**src/rtl/arrow_count_ctrl.sv**
```systemverilog
// Up/down count controller for NES A (up) / B (down) buttons: synchronised
// inputs, one step per press, hold-to-autorepeat, wrap or saturate at range ends.
module arrow_count_ctrl #(
  parameter int WIDTH        = 4,
  parameter int MAX_VAL      = 9,
  parameter int INIT_VAL     = 0,
  parameter int WRAP         = 1,
  parameter int REPEAT_DELAY = 8,
  parameter int REPEAT_RATE  = 2
) (
  input  logic             clock,
  input  logic             resetN,
  input  logic             a,
  input  logic             b,
  input  logic             tick,
  output logic [WIDTH-1:0] count,
  output logic             ud,
  output logic             step,
  output logic             atLimit,
  output logic [1:0]       dbg_state
);

  localparam int MAX_REP = (REPEAT_DELAY > REPEAT_RATE) ? REPEAT_DELAY : REPEAT_RATE;
  localparam int CW      = $clog2(MAX_REP) + 1;
  localparam logic [CW-1:0]  DLY_LAST = CW'(REPEAT_DELAY - 1);
  localparam logic [CW-1:0]  RATE_LAST = CW'(REPEAT_RATE - 1);
  localparam logic [WIDTH:0] MAX_E = (WIDTH+1)'(MAX_VAL);

  typedef enum logic [1:0] {IDLE = 2'd0, DELAY = 2'd1, REPEAT = 2'd2} state_t;

  // Handshake: none; a/b are level inputs, tick is a one-cycle enable, and
  // step is a one-cycle strobe valid in the cycle count has just changed.
  state_t           state_q;
  logic [CW-1:0]    tick_cnt_q;
  logic [WIDTH-1:0] count_q;
  logic             ud_q, step_q;
  logic             a_meta_q, a_s_q, b_meta_q, b_s_q;

  logic             dir_valid, dir_up;
  logic [CW-1:0]    tick_last;
  logic [WIDTH:0]   cnt_ext, up_val, dn_val, step_ext;
  logic [WIDTH-1:0] count_d;

  assign dir_valid = a_s_q ^ b_s_q;
  assign dir_up    = ~a_s_q & b_s_q;
  assign tick_last = (state_q == DELAY) ? DLY_LAST : RATE_LAST;

  always_comb begin
    cnt_ext = {1'b0, count_q};
    up_val  = (cnt_ext == MAX_E) ? ((WRAP != 0) ? '0 : cnt_ext) : cnt_ext + (WIDTH+1)'(1);
    dn_val  = (cnt_ext == '0) ? ((WRAP != 0) ? MAX_E : cnt_ext) : cnt_ext - (WIDTH+1)'(1);
    step_ext = dir_up ? up_val : dn_val;
    // Clamp keeps count inside the range even if it were ever loaded out of it.
    count_d = (step_ext > MAX_E) ? MAX_E[WIDTH-1:0] : step_ext[WIDTH-1:0];
  end

  always_ff @(posedge clock) begin
    if (!resetN) begin
      state_q    <= IDLE;
      tick_cnt_q <= '0;
      count_q    <= WIDTH'(INIT_VAL);
      ud_q       <= 1'b1;
      step_q     <= 1'b0;
      a_meta_q   <= 1'b1;
      a_s_q      <= 1'b1;
      b_meta_q   <= 1'b1;
      b_s_q      <= 1'b1;
    end else begin
      a_meta_q <= a;
      a_s_q    <= a_meta_q;
      b_meta_q <= b;
      b_s_q    <= b_meta_q;
      step_q   <= 1'b0;
      case (state_q)
        IDLE: begin
          tick_cnt_q <= '0;
          if (dir_valid) begin
            count_q <= count_d;
            ud_q    <= dir_up;
            step_q  <= 1'b1;
            state_q <= DELAY;
          end
        end
        DELAY, REPEAT: begin
          if (!dir_valid) begin
            state_q    <= IDLE;
            tick_cnt_q <= '0;
          end else if (dir_up != ud_q) begin
            count_q    <= count_d;
            ud_q       <= dir_up;
            step_q     <= 1'b1;
            tick_cnt_q <= '0;
            state_q    <= DELAY;
          end else if (tick) begin
            if (tick_cnt_q == tick_last) begin
              count_q    <= count_d;
              step_q     <= 1'b1;
              tick_cnt_q <= '0;
              state_q    <= REPEAT;
            end else begin
              tick_cnt_q <= tick_cnt_q + CW'(1);
            end
          end
        end
        default: begin
          state_q    <= IDLE;
          tick_cnt_q <= '0;
        end
      endcase
    end
  end

  assign count     = count_q;
  assign ud        = ud_q;
  assign step      = step_q;
  assign atLimit   = ((count_q == MAX_E[WIDTH-1:0]) && ud_q) || ((count_q == '0) && !ud_q);
  assign dbg_state = state_q;

endmodule

```
**config.mk**
```make
export PLATFORM = ihp-sg13g2
export DESIGN_NAME = arrow_count_ctrl
export DESIGN_NICKNAME = d
export VERILOG_FILES = /design/src/rtl/arrow_count_ctrl.sv
export SDC_FILE = /design/constraint.sdc
export NUM_CORES = 1
export LEC_CHECK = 0
export BUFFER_PORTS_ARGS = -buffer_cell sg13g2_buf_2
export CORE_UTILIZATION = 25
export DETAILED_ROUTE_END_ITERATION = 10
export GPL_TIMING_DRIVEN = 0
export PLACE_DENSITY_LB_ADDON = 0.08
export SLEW_MARGIN = 10
export SYNTH_ARGS = -nofsm -noshare
export SYNTH_HDL_FRONTEND = slang
export SYNTH_SLANG_ARGS = --single-unit
```
**constraint.sdc**
```tcl
create_clock -name clock -period 1.45 [get_ports clock]
set_clock_uncertainty 0.05 [all_clocks]
set_input_delay 0.29 -clock clock [delete_from_list [all_inputs] [get_ports clock]]
set_output_delay 0.29 -clock clock [all_outputs]
set_load 0.02 [all_outputs]
```
# Yosys cells after proc, flatten, opt, wreduce, memory -nomap -nowiden
# Cells that the tools add are included.
# word_totals
ff_bits	16
out_inout_bits	9
# classes
add_sub_neg	3
order_cmp	1
n_eq_ne	12
n_mux	28
bitwise	6
reduce_logical	12
# op_table
cell	n
$mux W4	7
$mux W5	3
$mux W2	5
$mux W1	8
$ne A4 B4 Y1 const B	2
$pmux W4 S2	1
$ne A2 B2 Y1 const B	3
$ne A3 B3 Y1 const B	2
$add A4 B1 Y5 const B	1
$gt A5 B4 Y1 const B	1
$reduce_and A5 Y1	1
$sub A4 B1 Y5 const B	1
$add A4 B1 Y4 const B	1
$eq A4 B3 Y1	1
$eq A4 B4 Y1 const B	1
$logic_not A4 Y1	1
$not A1 Y1	4
$pmux W1 S2	2
$pmux W2 S2	1
$reduce_and A4 Y1	1
$reduce_or A4 Y1	1
$mux W3	1
$reduce_and A3 Y1	1
$eq A2 B1 Y1 const B	1
other kinds (10)	11

# Logic depth before layout (Yosys ltp)
# Gate-level depths: netlist (run 1).
# logic_depth
word_depth	10
ltp_mapped	6

# Worst setup path after synthesis (run 1)
# OpenSTA, ideal clock, no wires.
# synth_path
path_kind	register to register
startpoint	register state_q[1] (netlist: dbg_state[1])
endpoint	register count_q[3] (netlist: count[3])
t_arrival_ns	1.054
required_time_ns	1.278
setup_slack_ns	0.224
path_stages_with_launch	7
n_path_buf	1
cell_sequence	dfrbpq_1 -> nand2b_1 -> mux2_1 -> a221oi_1 -> buf_4 -> nand2b_2 -> mux2_1
# synth_between
elab_chain_len	5
elab_cells_between_ends	13
classes_between	eq/ne (7); mux (2); reduce/logical (4)
# synth_lines
item	line	rtl
start, declared	33	state_t state_q;
start signal, assigned	59	state_q <= IDLE;
start signal, assigned	81	state_q <= DELAY;
start signal, assigned	86	state_q <= IDLE;
$eq A2 B1 Y1	46, 74	
$mux W3	46	assign tick_last = (state_q == DELAY) ? DLY_LAST : RATE_LAST;
$eq A4 B3 Y1	95	if (tick_cnt_q == tick_last) begin
$ne A3 B3 Y1 (no line)	-	
$reduce_and A5 Y1 (no line)	-	
end signal, assigned	61	count_q <= WIDTH'(INIT_VAL);
end signal, assigned	89	count_q <= count_d;
end signal, assigned	96	count_q <= count_d;
end, declared	35	logic [WIDTH-1:0] count_q;
# Several ways; a longest one is shown, not always the timed one.
# A chain may end at the register's enable or synchronous reset.

# Worst setup path in the final report (run 1)
# layout_path
startpoint	register count_q[0] (netlist: count[0])
endpoint	output atLimit
# layout_between
elab_chain_len	3
elab_cells_between_ends	5
classes_between	eq/ne (1); reduce/logical (4)
# layout_lines
item	line	rtl
start signal, assigned	61	
start signal, assigned	78	count_q <= count_d;
start signal, assigned	89	
$eq A4 B4 Y1 / $logic_not A4 Y1 (equally long branches)	116	assign atLimit = ((count_q == MAX_E[WIDTH-1:0]) && ud_q) || ((count_q == '0) && !ud_q);
$logic_and A1 B1 Y1	116	
$logic_or A1 B1 Y1 *	116	
end, declared	19	output logic atLimit,
# Every way passes the cells marked *; elsewhere a longest branch is shown, timed or not.

==> summary.md, run 1 <==
| Metric | Value |
|---|---|
| Die height | `around 120 um` |
| Tap Count | `0` |
| Outcome | `finished, final reports clean` |
| Max incr delay on CP | `0.21 ns` |
| Die Width | `117 um` |
| Top cells by area, synth | `dfrbpq_1 47%, a21oi_1 5.4%, nand2b_1 4.9%` |
| Synth top area share | `0.469` |
| Reg-to-reg slack, setup | `0.13 ns` |
| Largest net degree at the start of global routing | `9` |
| Critical Path RT | `1.11 ns` |
| Clock root buffer master | `buf_4` |
| Reg-to-reg endpoint | `count[3]` |
| I/O pins | `14` |
| Metal3 routed WL | `1310 um` |
| Lkg Pwr | `276 nW` |
| Placed inst area | `1940 um2` |
| Max-fanout violation count | `0` |
| Yosys cell types | `25` |
| Post-route ant nets | `0` |
| Post-synth top area cell | `dfrbpq_1` |
| Class of the worst hold path | `in2reg` |
| Num CTS Buffers | `5` |
| # Post-CTS Setup Buffers | `0` |
| Average wire per standard cell | `roughly 20 um` |
| Most common cell after layout, fill and taps aside | `tiehi` |
| Dpl ws | `0.0275 ns` |
| Final Wtd Congestion | `0.455` |
| Reg-to-reg startpoint | `dbg_state[1]` |
| Core Area | `~6400 um2` |
| First-pass GRT wire length | `4850 um` |
| Mapped Cells | `around 110` |
| Syn_area_per_cell | `around 16 um2` |
| Crit-path max FO | `8` |
| Vias in the first global route | `a little over 800` |
| Area Overhead vs Synth | `21.6%` |
| Metal2 WL | `1540 um` |
| Setup CP Type | `reg2out` |
| Grt ovf | `0` |
| Nets | `153` |
| Final design utilization | `0.316` |
| Total number of vias | `780` |
| Worst Setup Slack, final | `~0.1 ns` |
| Relative slew slack | `0.926` |
| Hold path endpoint | `a_meta_q` |
| Commonest cells after routing, fill and taps aside | `16 x tiehi, 14 x dfrbpq_1, 14 x buf_2` |
| Routed vias/inst | `5.34` |
| CTS tree | `built` |
| Setup_tns | `0 ns` |
| CTS clk-pin slew, worst paths | `0.04 ns` |
| Metal4 routed wirelength | `between 40 and 50 um` |
| RSZ-0062 raised after global routing | `false` |
| DRC viols | `0` |
| Hold-critical path depth | `2` |
| TritonRoute pass-1 iters | `3` |
| Worst Tran Pin Value | `0.185 ns` |
| CP Launch Type | `register` |
| Post-DP HPWL | `about 2200 um` |
| Setup crit end kind | `output pin` |
| Critical path's slowest cell | `dfrbpq_2` |
| Worst-case clock buffer depth | `2` |
| Number of diodes | `0` |
| Synthesized area | `1670 um2` |
| Design area | `2030 um2` |
| Total Routing Usage GR | `0.0329` |
| Crit-path cells | `buf_1 -> buf_4 -> and2_1 -> a21oi_1 -> nor3_1 -> buf_2` |
| Initial antenna violation count | `0` |
| R2R depth | `7` |
| Post-layout minimum cycle time | `roughly 1.3 ns` |
| Filler cell count | `464` |
| H-tree Lvls | `2` |
| Overall routed net length | `2900 um` |
| Share of cells above drive strength 1 | `0.178` |
| Die footprint | `13600 um2` |
| Hold Startpoint | `a` |
| DR iter-0 viols | `34` |
| Clock Latency Late Sink | `0.18 ns` |
| VDD IR max | `3.37 mV` |
| Crit path arrival time | `1.01 ns` |
| Max-capacitance violation count | `0` |
| Power per Cell Area | `473 nW/um2` |
| Max Clk Rate | `741 MHz` |
| TritonCTS Sinks | `16` |
| Sequential element share of the synthesized area | `0.469` |
| #FFs+latches synth | `16` |
| Fin crit share | `0.931` |
| Row cnt | `21` |
| Slew Viols, Final | `0` |
| Final hold violations | `0` |
| Port bufs | `13` |
| Initial Utilization | `0.260` |
| Synth warn | `1` |
| Finish-stage setup viols | `0` |
## worst max-delay path by stage
| stage | slack [ns] | to | depth (start not counted) | from |
|---|---|---|---|---|
| 3_5_place_dp | 0.03 | count[3] | 7 | dbg_state[1] |
| 2_1_floorplan | 0.22 | count[3] | 6 | dbg_state[1] |
| 4_1_cts | 0.02 | count[3] | 7 | dbg_state[1] |
| 5_1_grt | 0.01 | atLimit | 6 | count[0] |
| 3_3_place_gp | 0.21 | count[3] | 6 | dbg_state[1] |
| 6_report | 0.10 | atLimit | 6 | count[0] |
## per-layer routing
metal | global-route usage | vias to the layer above | share of wire
Metal4 | 0 | 0 | 0.015
Metal1 | - | 440 | -
Metal2 | 0.0789 | 332 | 0.53
Metal3 | 0.0557 | 8 | 0.45
Metal5 | 0 | - | 0
## sequential cells by signal, indices dropped and copies added (netlist names)
signal / flops
step: 1
b_meta_q: 1
a_s_q: 1
count: 4
dbg_state: 2
a_meta_q: 1
ud: 1
b_s_q: 1
tick_cnt_q: 4
## final cells by class
cell class / instances / area, um2 / share of cell area
clock buffer: 5 / 72.6 / 0.0357
inverter: 4 / 21.8 / 0.0107
tie: 16 / 116 / 0.0571
buffer: 6 / 50.8 / 0.0250
timing repair buffer: 19 / 171 / 0.0839
multi-input combinational: 80 / 815 / 0.401
sequential: 16 / 787 / 0.387
## repair_timing
| item | CTS | global route |
|---|---|---|
| hold buffers | 0 | 0 |
| endpoints found under the hold margin | 0 | 0 |
| resized for setup | 1 | 5 |
| endpoints found under the setup margin | 1 | 6 |
| pin swaps | 0 | 0 |
| gates cloned | 0 | 0 |
## through the flow
step | power, W | std cells | hold slack [ns]
2_1_floorplan | 0.000698 | 122 | 0.203
3_3_place_gp | 0.000729 | 135 | 0.212
3_5_place_dp | 0.000735 | 141 | 0.209
4_1_cts | 0.000974 | 146 | 0.204
5_1_grt | 0.00101 | 146 | 0.203
6_report | 0.000963 | 146 | 0.212
## cells in the mapped netlist
master / number
dfrbpq_1: 16
a21oi_1: 10
nand2b_1: 9
nor2_1: 8
o21ai_1: 7
and2_1: 6
nor3_1: 6
buf_1: 5
nor2b_1: 5
xnor2_1: 5
inv_1: 4
nand2_1: 4
nand3_1: 4
a221oi_1: 3
mux2_1: 3
nor4_1: 2
xor2_1: 2
a21o_1: 1
and3_1: 1
and4_1: 1
buf_4: 1
nand2b_2: 1
nor2_2: 1
or2_1: 1
tiehi: 1
## power by group
group	switching [W]	internal (W)
registers	0.00000851	0.000607
clock network	0.000105	0.000126
logic	0.0000657	0.0000505
## cells by family (layout without fill, tap and decap cells)
family,Yosys count,in the layout,share of synthesized area
AOI/OAI and AO/OA,21,21,0.126
xor gates and xnor gates,7,7,0.0607
and+or+nand+nor,49,49,0.265
other,1,16,0.00434
DFF,16,16,0.469
muxes,3,3,0.0325
buffers and inverters,10,34,0.0434
## critical path: cells and delay by family, from the launching register on
| kind | cells | cell delay, ns |
|---|---|---|
| DFF | 1 | 0.21 |
| and+or+nand+nor | 2 | 0.19 |
| AOI/OAI and AO/OA | 1 | 0.06 |
| buffers and inverters | 3 | 0.36 |
Note: power is estimated with default switching activity, not from simulation.
==> run 2: changes to the inputs <==
==> constraint.sdc (replaced) <==
create_clock -name clock -period 1.72 [get_ports clock]
set_clock_uncertainty 0.05 [all_clocks]
set_input_delay 0.344 -clock clock [delete_from_list [all_inputs] [get_ports clock]]
set_output_delay 0.344 -clock clock [all_outputs]
set_load 0.02 [all_outputs]
==> summary.md, run 2 (synthesis gave the netlist of run 1 again) <==
| Metric | Value |
|---|---|
| Share of cells above drive strength 1 | `0.144 (-0.0342)` |
| Vias in the first global route | `813 (unchanged)` |
| Initial antenna violation count | `0 (unchanged)` |
| Core Area | `6440 um2 (unchanged)` |
| Fin crit share | `0.877` |
| Crit-path max FO | `8 (unchanged)` |
| Port bufs | `13 (unchanged)` |
| Slew Viols, Final | `0 (unchanged)` |
| # Post-CTS Setup Buffers | `0 (unchanged)` |
| Post-DP HPWL | `2210 um (unchanged)` |
| Max-capacitance violation count | `0 (unchanged)` |
| TritonRoute pass-1 iters | `4 (+1)` |
| Critical Path RT | `1.33 ns (+0.22 ns)` |
| Total Routing Usage GR | `0.0329 (unchanged)` |
| Worst-case clock buffer depth | `2 (unchanged)` |
| Clock root buffer master | `buf_4` |
| Filler cell count | `462 (-0.43%)` |
| Die footprint | `13600 um2 (unchanged)` |
| First-pass GRT wire length | `4850 um (unchanged)` |
| Power per Cell Area | `402 nW/um2 (-15%)` |
| Nets | `153 (unchanged)` |
| DRC viols | `0 (unchanged)` |
| Die height | `117 um (unchanged)` |
| Max Clk Rate | `663 MHz` |
| Crit path arrival time | `1.12 ns (+0.11 ns)` |
| CTS tree | `built` |
| Setup_tns | `0 ns (unchanged)` |
| Placed inst area | `1940 um2 (unchanged)` |
| Outcome | `finished, final reports clean` |
| Tap Count | `0 (unchanged)` |
| Overall routed net length | `2880 um (-0.45%)` |
| Commonest cells after routing, fill and taps aside | `16 x dfrbpq_1, 16 x tiehi, 13 x buf_2` |
| Dpl ws | `0.265 ns (+0.237 ns)` |
| Relative slew slack | `0.925 (-0.00162)` |
| Final Wtd Congestion | `0.455 (unchanged)` |
| Multi-input gate area | `809 um2 (-0.67%)` |
| Row cnt | `21 (unchanged)` |
| Num CTS Buffers | `5 (unchanged)` |
| Routed vias/inst | `5.32 (-0.51%)` |
| Post-CTS resize count | `0 (-1)` |
| CTS clk-pin slew, worst paths | `0.04 ns (about the same)` |
| Total number of vias | `776 (-0.51%)` |
| VDD IR max | `2.84 mV (-16%)` |
| Initial Utilization | `0.260 (unchanged)` |
| Number of diodes | `0 (unchanged)` |
| Class of the worst hold path | `reg2reg` |
| CP Launch Type | `register` |
| Largest net degree at the start of global routing | `9 (unchanged)` |
| TritonCTS Sinks | `16 (unchanged)` |
| Final hold violations | `0 (unchanged)` |
| # hold bufs at CTS | `0 (unchanged)` |
| Overall Power | `0.000810 W (-16%)` |
| Worst Tran Pin Value | `0.189 ns (+0.00406 ns)` |
| Finish-stage setup viols | `0 (unchanged)` |
| Setup CP Type | `reg2out` |
| Clock Latency Late Sink | `0.18 ns (about the same)` |
| Die Width | `117 um (unchanged)` |
| Worst Setup Slack, final | `0.211 ns (+0.111 ns)` |
| DR iter-0 viols | `42 (+24%)` |
| Post-layout minimum cycle time | `1.51 ns` |
| H-tree Lvls | `2 (unchanged)` |
| Grt ovf | `0 (unchanged)` |
| I/O pins | `14 (unchanged)` |
| Area Overhead vs Synth | `20.5%` |
| Setup crit end kind | `output pin` |
| Max-fanout violation count | `0 (unchanged)` |
| Design area | `2020 um2 (-0.89%)` |
| RSZ-0062 raised after global routing | `false` |
| FF+latch area | `784 um2 (-0.46%)` |
| Lkg Pwr | `277 nW (+0.38%)` |
| Average wire per standard cell | `19.7 um (-0.45%)` |
| Post-route ant nets | `0 (unchanged)` |
## run 2: cell types whose count changed in the layout (fill, tap and decap cells not counted)
cell / delta
buf_1: +2
buf_2: -1
buf_4: -1
dfrbpq_1: +2
dfrbpq_2: -2
nand2b_1: +1
nand2b_2: -1
## run 2: critical path, stage by stage, from the launching register on
cell	delay, ns
dfrbpq_1	0.23
buf_1	0.12
buf_1	0.17
and2_1	0.12
a21oi_1	0.06
nor3_1	0.10
buf_2	0.13
## run 2: cell type report
cell class,instances,share of cell area
Buffer,6,0.0252
Clock buffer,5,0.0360
Inverter,4,0.0108
Multi-Input combinational cell,80,0.401
Sequential cell,16,0.389
Tie cell,16,0.0576
Timing Repair Buffer,19,0.0801
## run 2: stage by stage
stage | hold slack [ns] | std cells | util
6_report | 0.213 | 146 | 0.313
5_1_grt | 0.242 | 146 | 0.313
4_1_cts | 0.214 | 146 | 0.313
3_5_place_dp | 0.209 | 141 | 0.302
3_3_place_gp | 0.212 | 135 | 0.295
2_1_floorplan | 0.203 | 122 | -
## run 2: power breakdown
group	switching (W)	internal (W)
logic	0.0000551	0.0000408
registers	0.00000703	0.000511
clock network	0.0000889	0.000106
## run 2: metal layers
metal	wire length, um	part of all wire	track usage	vias up
Metal1	-	-	-	441
Metal2	1550	0.54	0.0789	323
Metal3	1290	0.45	0.0557	12
Metal4	45	0.016	0	0
Metal5	0	0	0	-
## run 2: final timing paths
kind,cells after the start,to,from,slack [ns]
worst max-delay path,6,atLimit,count[0],0.21
worst min-delay path,1,b_s_q,b_meta_q,0.21
worst max register to register,7,count[3],dbg_state[1],0.29
worst min register to register,1,b_s_q,b_meta_q,0.21
